===== config.mk =====
export PLATFORM = ihp-sg13g2
export DESIGN_NAME = ula_operand_loader_flat
export DESIGN_NICKNAME = d
export VERILOG_FILES = /design/src/rtl/ula_operand_loader_if.sv /design/src/rtl/ula_operand_loader.sv /design/src/flat_wrapper.sv
export SDC_FILE = /design/constraint.sdc
export NUM_CORES = 1
export LEC_CHECK = 0
export BUFFER_PORTS_ARGS = -buffer_cell sg13g2_buf_2
export CAP_MARGIN = 20
export CORE_AREA = 17 17 204 114
export CTS_CLUSTER_DIAMETER = 80
export DETAILED_ROUTE_END_ITERATION = 6
export DIE_AREA = 0 0 221 131
export PLACE_DENSITY = 0.87
export SKIP_CTS_REPAIR_TIMING = 1
export SLEW_MARGIN = 20
export SYNTH_ARGS = -nofsm -noshare
export SYNTH_HDL_FRONTEND = slang
export SYNTH_SLANG_ARGS = --single-unit

===== constraint.sdc =====
create_clock -name clk -period 1 [get_ports clk]
set_input_delay 0.2 -clock clk [delete_from_list [all_inputs] [get_ports clk]]
set_output_delay 0.2 -clock clk [all_outputs]
set_load 0.02 [all_outputs]

===== src/rtl/ula_operand_loader_if.sv =====
// Operand-loader bus: switch/button inputs toward the loader and the
// registered operand set toward the ULA.
//   sw        slide switches (asynchronous to clk)
//   btn_enter raw enter button (asynchronous)
//   btn_clear raw clear button (asynchronous)
//   A, B, op  operands / opcode driven to the ULA
//   valid     1 while a complete operand set is loaded
//   state     FSM state code for LEDs
// master = board/stimulus side, slave = the loader.
interface ula_operand_loader_if #(
  parameter int WIDTH = 16,
  parameter int OPW   = 2
);
  logic [WIDTH-1:0] sw;
  logic             btn_enter;
  logic             btn_clear;
  logic [WIDTH-1:0] A;
  logic [WIDTH-1:0] B;
  logic [OPW-1:0]   op;
  logic             valid;
  logic [1:0]       state;

  modport master (
    output sw, btn_enter, btn_clear,
    input  A, B, op, valid, state
  );

  modport slave (
    input  sw, btn_enter, btn_clear,
    output A, B, op, valid, state
  );
endinterface


===== src/rtl/ula_operand_loader.sv =====
// Operand-entry stage for the 16-bit ULA.
// Synchronises the switches and two buttons, debounces the buttons, and
// walks A -> B -> op on each enter press. valid marks a complete set.
// Ports:
//   clk  system clock
//   rst  synchronous active-high reset
//   bus  ula_operand_loader_if.slave (sw/buttons in, A/B/op/valid/state out)

// One debouncer lane: accepts a new level only after it has been stable
// for DEBOUNCE_CYCLES consecutive cycles, and emits a one-cycle press
// pulse on each accepted rising level.
module ula_debounce #(
  parameter int DEBOUNCE_CYCLES = 1000000
) (
  input  logic clk,
  input  logic rst,
  input  logic din,     // already synchronised
  output logic level,   // debounced level
  output logic press    // one-cycle pulse on debounced rise
);
  localparam int CW = (DEBOUNCE_CYCLES > 1) ? $clog2(DEBOUNCE_CYCLES) : 1;
  localparam logic [CW-1:0] CNT_LAST = CW'(DEBOUNCE_CYCLES - 1);

  logic [CW-1:0] cnt;
  logic          level_q;

  always_ff @(posedge clk) begin
    if (rst) begin
      cnt     <= '0;
      level   <= 1'b0;
      level_q <= 1'b0;
    end else begin
      level_q <= level;
      if (din == level) begin
        cnt <= '0;
      end else if (cnt == CNT_LAST) begin
        // stable long enough: accept the new level
        level <= din;
        cnt   <= '0;
      end else begin
        cnt <= cnt + 1'b1;
      end
    end
  end

  assign press = level & ~level_q;
endmodule

module ula_operand_loader #(
  parameter int WIDTH           = 16,
  parameter int OPW             = 2,
  parameter int DEBOUNCE_CYCLES = 1000000
) (
  input logic                 clk,
  input logic                 rst,
  ula_operand_loader_if.slave bus
);
  localparam int NUM_BTN = 2;   // [0]=enter, [1]=clear

  typedef enum logic [1:0] {
    LOAD_A  = 2'b00,
    LOAD_B  = 2'b01,
    LOAD_OP = 2'b10,
    READY   = 2'b11
  } st_t;

  // 2-FF synchronisers
  logic [WIDTH-1:0]   sw_s1, sw_s2;
  logic [NUM_BTN-1:0] btn_s1, btn_s2;

  always_ff @(posedge clk) begin
    if (rst) begin
      sw_s1  <= '0;
      sw_s2  <= '0;
      btn_s1 <= '0;
      btn_s2 <= '0;
    end else begin
      sw_s1  <= bus.sw;
      sw_s2  <= sw_s1;
      btn_s1 <= {bus.btn_clear, bus.btn_enter};
      btn_s2 <= btn_s1;
    end
  end

  // debouncer lanes
  logic [NUM_BTN-1:0] btn_lvl;
  logic [NUM_BTN-1:0] btn_press;

  ula_debounce #(.DEBOUNCE_CYCLES(DEBOUNCE_CYCLES)) u_db [NUM_BTN-1:0] (
    .clk   (clk),
    .rst   (rst),
    .din   (btn_s2),
    .level (btn_lvl),
    .press (btn_press)
  );

  logic enter_p, clear_p;
  assign enter_p = btn_press[0];
  assign clear_p = btn_press[1];

  // FSM + operand registers
  st_t              st, st_nxt;
  logic [WIDTH-1:0] a_r, b_r, a_nxt, b_nxt;
  logic [OPW-1:0]   op_r, op_nxt;
  logic             valid_r, valid_nxt;

  always_ff @(posedge clk) begin
    if (rst) begin
      st      <= LOAD_A;
      a_r     <= '0;
      b_r     <= '0;
      op_r    <= '0;
      valid_r <= 1'b0;
    end else begin
      st      <= st_nxt;
      a_r     <= a_nxt;
      b_r     <= b_nxt;
      op_r    <= op_nxt;
      valid_r <= valid_nxt;
    end
  end

  // next state; clear has priority over a simultaneous enter
  always_comb begin
    st_nxt = st;
    if (clear_p) begin
      st_nxt = LOAD_A;
    end else if (enter_p) begin
      unique case (st)
        LOAD_A:  st_nxt = LOAD_B;
        LOAD_B:  st_nxt = LOAD_OP;
        LOAD_OP: st_nxt = READY;
        READY:   st_nxt = LOAD_B;   // new calculation: A reloaded now
        default: st_nxt = LOAD_A;
      endcase
    end
  end

  // operand updates; B/op survive a READY->LOAD_B restart until reloaded
  always_comb begin
    a_nxt     = a_r;
    b_nxt     = b_r;
    op_nxt    = op_r;
    valid_nxt = (st_nxt == READY);
    if (clear_p) begin
      a_nxt  = '0;
      b_nxt  = '0;
      op_nxt = '0;
    end else if (enter_p) begin
      unique case (st)
        LOAD_A:  a_nxt  = sw_s2;
        LOAD_B:  b_nxt  = sw_s2;
        LOAD_OP: op_nxt = sw_s2[OPW-1:0];
        READY:   a_nxt  = sw_s2;
        default: ;
      endcase
    end
  end

  assign bus.A     = a_r;
  assign bus.B     = b_r;
  assign bus.op    = op_r;
  assign bus.valid = valid_r;
  assign bus.state = st;
endmodule

===== src/flat_wrapper.sv =====
// flat-port wrapper written by rule: the top's interface ports become plain ports
module ula_operand_loader_flat 
#(
  parameter int WIDTH           = 16,
  parameter int OPW             = 2,
  parameter int DEBOUNCE_CYCLES = 1000000
)
  (clk, rst, bus_sw, bus_btn_enter, bus_btn_clear, bus_A, bus_B, bus_op, bus_valid, bus_state);
  ula_operand_loader_if #(.WIDTH(WIDTH), .OPW(OPW)) bus_i ();
  input logic clk;
  input logic rst;
  input wire logic [$bits(bus_i.sw)-1:0] bus_sw;
  input wire logic [$bits(bus_i.btn_enter)-1:0] bus_btn_enter;
  input wire logic [$bits(bus_i.btn_clear)-1:0] bus_btn_clear;
  output wire logic [$bits(bus_i.A)-1:0] bus_A;
  output wire logic [$bits(bus_i.B)-1:0] bus_B;
  output wire logic [$bits(bus_i.op)-1:0] bus_op;
  output wire logic [$bits(bus_i.valid)-1:0] bus_valid;
  output wire logic [$bits(bus_i.state)-1:0] bus_state;
  assign bus_i.sw = bus_sw;
  assign bus_i.btn_enter = bus_btn_enter;
  assign bus_i.btn_clear = bus_btn_clear;
  assign bus_A = bus_i.A;
  assign bus_B = bus_i.B;
  assign bus_op = bus_i.op;
  assign bus_valid = bus_i.valid;
  assign bus_state = bus_i.state;
  ula_operand_loader #(.WIDTH(WIDTH), .OPW(OPW), .DEBOUNCE_CYCLES(DEBOUNCE_CYCLES)) u_core (.clk(clk), .rst(rst), .bus(bus_i));
endmodule

Word-level counts from Yosys, hierarchy flattened
Index checks and enable logic that the tools add are counted.
{"block": "totals", "inputBits": 20, "n_memories": 0, "wordCells": 44, "regBits": 117, "latch_bits": 0, "ramBits": 0, "mem_bits_ro": 0, "output_inout_bits": 37}
{"block": "classes", "bitwise_logic": 6, "eq_ne": 8, "shifts": 0, "div_mod_pow": 0, "addsub": 2, "mul": 0, "n_lt_le_gt_ge": 0, "mux": 3, "n_reduce_logical": 10}
{"cell": "adder 20 x 1 -> 20 bit (second input constant)", "n": 2}
{"cell": "equality test 20 bit (second input constant)", "n": 2}
{"cell": "AND reduction 2 bit", "n": 5}
{"cell": "equality test 2 bit (second input constant)", "n": 3}
{"cell": "one-hot mux 2 bit (3 select lines)", "n": 1}
{"cell": "OR reduction 3 bit", "n": 2}
{"cell": "two-way mux 2 bit", "n": 2}
{"cell": "inverter 1 bit", "n": 4}
{"cell": "OR reduction 2 bit", "n": 2}
{"cell": "bitwise AND 1 bit", "n": 2}
{"cell": "equality test 1 bit", "n": 2}
{"cell": "equality test 2 x 1 -> 1 bit (second input constant)", "n": 1}
{"cell": "logical NOT 2 bit", "n": 1}

Longest topological paths before layout
{"block": "logic_depth", "word_depth": 6, "ltp_mapped": 8}

Hierarchy
A second synthesis with hierarchy kept.
{"block": "unflattened", "hier_cells": 451, "area_unflattened_um2": 9275.2}
{"module": "ula_operand_loader", "area_each_um2": 5181.9, "seq_area_each_um2": 3576.2, "instances": 1, "cells_per_inst": 223}
{"module": "ula_debounce", "area_each_um2": 2046.6, "seq_area_each_um2": 1077.8, "instances": 2, "cells_per_inst": 114}

Worst setup path after synthesis
Ideal clock, no wire load.
{"block": "synth_timing", "kind": "reg2reg", "start": "reg u_core.u_db[0].cnt[0]", "end": "reg u_core.u_db[0].cnt[18]", "arrival_ns": 0.939, "setup_slack_ns": -0.059, "synth_period_minus_slack_ns": 1.059, "setup_time_ns": 0.120, "required_time_ns": 0.880, "path_buffers": 0, "stages_incl_launch_ff": 6, "path_cell_list": "dfrbpq_1 -> nand4_1 -> nor4_2 -> nand4_1 -> xor2_1 -> nor2_2"}
{"block": "synth_via", "elab_chain_len": 2, "word_cells_on_any_way": 3, "cone_classes": "add/sub (1); eq/ne (1); reduce/logical (1)"}
{"item": "start, declared", "line": "ula_operand_loader.sv:24", "text": "logic [CW-1:0] cnt;"}
{"item": "start signal, assigned", "line": "ula_operand_loader.sv:41", "text": "cnt <= cnt + 1'b1;"}
{"item": "parallel branches: the longest is 2 deep, another holds adder 20 x 1 -> 20 bit"}
Several ways; the timed one is not identified.
A chain may end at the register's enable or synchronous reset.

Worst setup path after layout
{"block": "layout_timing", "start": "reg u_core.u_db[0].cnt[1]", "end": "reg u_core.u_db[0].cnt[12]"}
The elaborated chain is that of the path after synthesis.

==> flow_summary.ini <==
[setup_path]
startpoint_type = flop
end_kind = flop
r2r_start = u_core.u_db[0].cnt[1]
crit_required_ns = 1.25
critPathMaxFanout = 7
critical_path_arrival_ns = 1.37
startpoint = u_core.u_db[0].cnt[1]
critPathKind = reg -> reg

[power_and_ir_drop]
p_per_area_nw_per_um2 = 1020
fin_total_pwr_w = 0.0134
switchingPower_w = 0.00205
clockPowerShare_pct = 50.0
internal-power_w = 0.0113
leakage_nw = 398
ir_drop_uv = 19100
pwr-share-comb_pct = 1.8
power_frac_seq_pct = 48.1
p_sw_share_pct = 15.3

[synthesis]
syn_inst = 451
ys.flop_type = dfrbpq_1
synth_seq_cells = 117
synth.distinct_cells = 29
synth_top_area_share_pct = 64.2
syn_area_um2 = 8930
yosysSeqAreaShare_pct = 64.2
ys_warn_count = 1
yosysTopAreaCell = dfrbpq_1
syn_avg_cell_area_um2 = 19.8
synth_area_leaders = dfrbpq_1, nand2_1, nor2b_1, nor2_1, xnor2_1

[layout]
final_common_cell = tiehi
areaGrowthSynthToFinish_pct = 47.0
antennaDiodeCount = 0
nets = 805
drive_gt1_share_pct = 25.5
mostFrequentLayoutCells = tiehi, dfrbpq_1, buf_2, buf_1, nand2_1

[placement]
gp_congestion = 0.463
dp_hpwl_um = 12100
dp_slack_ns = -0.111
port_buffers = 56

[run_status]
violations = fanout limit, setup timing
status = finished with violations

[die]
design.portCount = 57
die_area_um2 = 29000
coreArea_um2 = 17600
nWellTaps = 0
start_util_pct = 50.6
die-height_um = 131
die_w_um = 221
fp-row-count = 25

[hold_path]
hp-start = bus_sw[14]
hold_path_class = in -> reg

[timing]
hold_violations = 0
grt_setup_unrepaired = true
tns_ns = -2.68
slew_headroom_pct = 91.3
fin_skew_ns = 0.0126
fin_hold_ws_ns = 0.0190
setup_slack_ns = -0.125
fmax_mhz = 889
fin_crit_ns = 1.13
fin_crit_sh_pct = 113
setup_viol = 44
final_max_slew_viol_count = 0
tightest_slew_ns = 0.218
drv_fanout = 1

[routing]
vias = 4149
drc_errors = 0
dr.pass1.iters = 4
viasPerCell = 5.21
wl_per_cell_um = 23.1
drtIter0Drc = 293
drt-total-wl_um = 18400
ant_nets = 0

[clock_network]
clkTransAtPathRegs_ns = 0.02
tritoncts.num_buffers = 49
h-tree-depth = 5
cts_tree = built
clock-sinks = 117
cts_buffer_depth = 3
ctsRootBufferMaster = buf_8
insertion_delay_ns = 0.37

[global_routing]
grt_util_all_layers_pct = 8.18
antenna_found_initial = 0
grt_pass1_wl_um = 27600
overflow = 0
grt_pass1_vias = 4232
grt_max_degree = 17

[flow_run]
max-cap-violations = 0
## per-layer routing
| layer | vias up | routed length (um) | global-route usage [%] |
|---|---|---|---|
| Metal1 | 2140 | - | - |
| Metal2 | 1865 | 10000 | 20.9 |
| Metal3 | 144 | 7400 | 12.4 |
| Metal4 | 0 | 951 | 0.317 |
| Metal5 | - | 0 | 0 |
## logic make-up (layout without fill, tap and decap cells)
family | count (synthesis) | count (layout) | synth area share, %
buffers and inverters | 28 | 257 | 2.95
AND/OR/NAND/NOR | 225 | 225 | 21.8
flip-flops | 117 | 117 | 64.2
other | 1 | 117 | 0.0813
multiplexers | 3 | 3 | 0.610
AO/OA/AOI/OAI | 35 | 35 | 3.56
XOR/XNOR | 42 | 42 | 6.83
## power by group through the flow
stage / sequential [W] / combinational [W] / clock (W)
6_report: 0.00643 / 0.000246 / 0.00669
5_1_grt: 0.00643 / 0.000271 / 0.00702
4_1_cts: 0.00643 / 0.000184 / 0.00672
3_5_place_dp: 0.00648 / 0.000181 / 0
3_3_place_gp: 0.00648 / 0.000177 / 0
2_1_floorplan: 0.00647 / 0.000120 / 0
## cells in the mapped netlist, drive strengths merged, types with 5 or more instances
library cell,instances
nor2,49
inv,9
buf,19
nor4,7
a21oi,33
nor2b,42
dfrbpq,117
nand3,15
and3,5
nand4,12
xor2,21
xnor2,21
nand2,81
## area by class of cell
type	instances	area, um2
multi-input combinational	305	3080
clock buffer	51	1520
fill	679	4530
tie	117	849
clock inverter	11	59.9
sequential	117	5750
timing repair buffer	186	1810
inverter	9	49.0
## sequential cells by signal, summed over array words and instances, names as in the netlist
| signal | cells |
|---|---|
| u_core.sw_s2 | 16 |
| u_core.bus.op | 2 |
| u_core.sw_s1 | 16 |
| u_core.bus.valid | 1 |
| u_core.btn_s1 | 2 |
| u_core.bus.state | 2 |
| u_core.u_db.level | 2 |
| u_core.u_db.level_q | 2 |
| u_core.u_db.cnt | 40 |
| u_core.btn_s2 | 2 |
| u_core.bus.A | 16 |
| u_core.bus.B | 16 |
## per-stage QoR
| stage | instance area, um2 | instances | utilization [%] |
|---|---|---|---|
| final | 13100 | 796 | 74.3 |
| after global routing | 13100 | 796 | 74.3 |
| after CTS | 12500 | 760 | 70.9 |
| after detailed placement | 10900 | 698 | 61.9 |
| after global placement | 10900 | 698 | 61.9 |
| after floorplan | 9840 | 567 | - |
## worst paths after layout
path                            endpoint  slack (ns)  depth (start not counted)
setup / recovery  u_core.u_db[0].cnt[12]       -0.13                          8
hold / removal          u_core.sw_s1[14]        0.02                          2
setup reg to reg  u_core.u_db[0].cnt[12]       -0.13                          8
hold reg to reg          u_core.sw_s2[1]        0.25                          1
## worst max-delay path, cell delays in order (launching register included)
cell      delay [ns]
dfrbpq_2        0.19
nand4_1         0.11
buf_2           0.11
buf_1           0.07
nor2_2          0.14
buf_1           0.12
and3_1          0.13
xnor2_1         0.10
nor2_1          0.04
No activity file was read; power rests on OpenSTA's default activity.
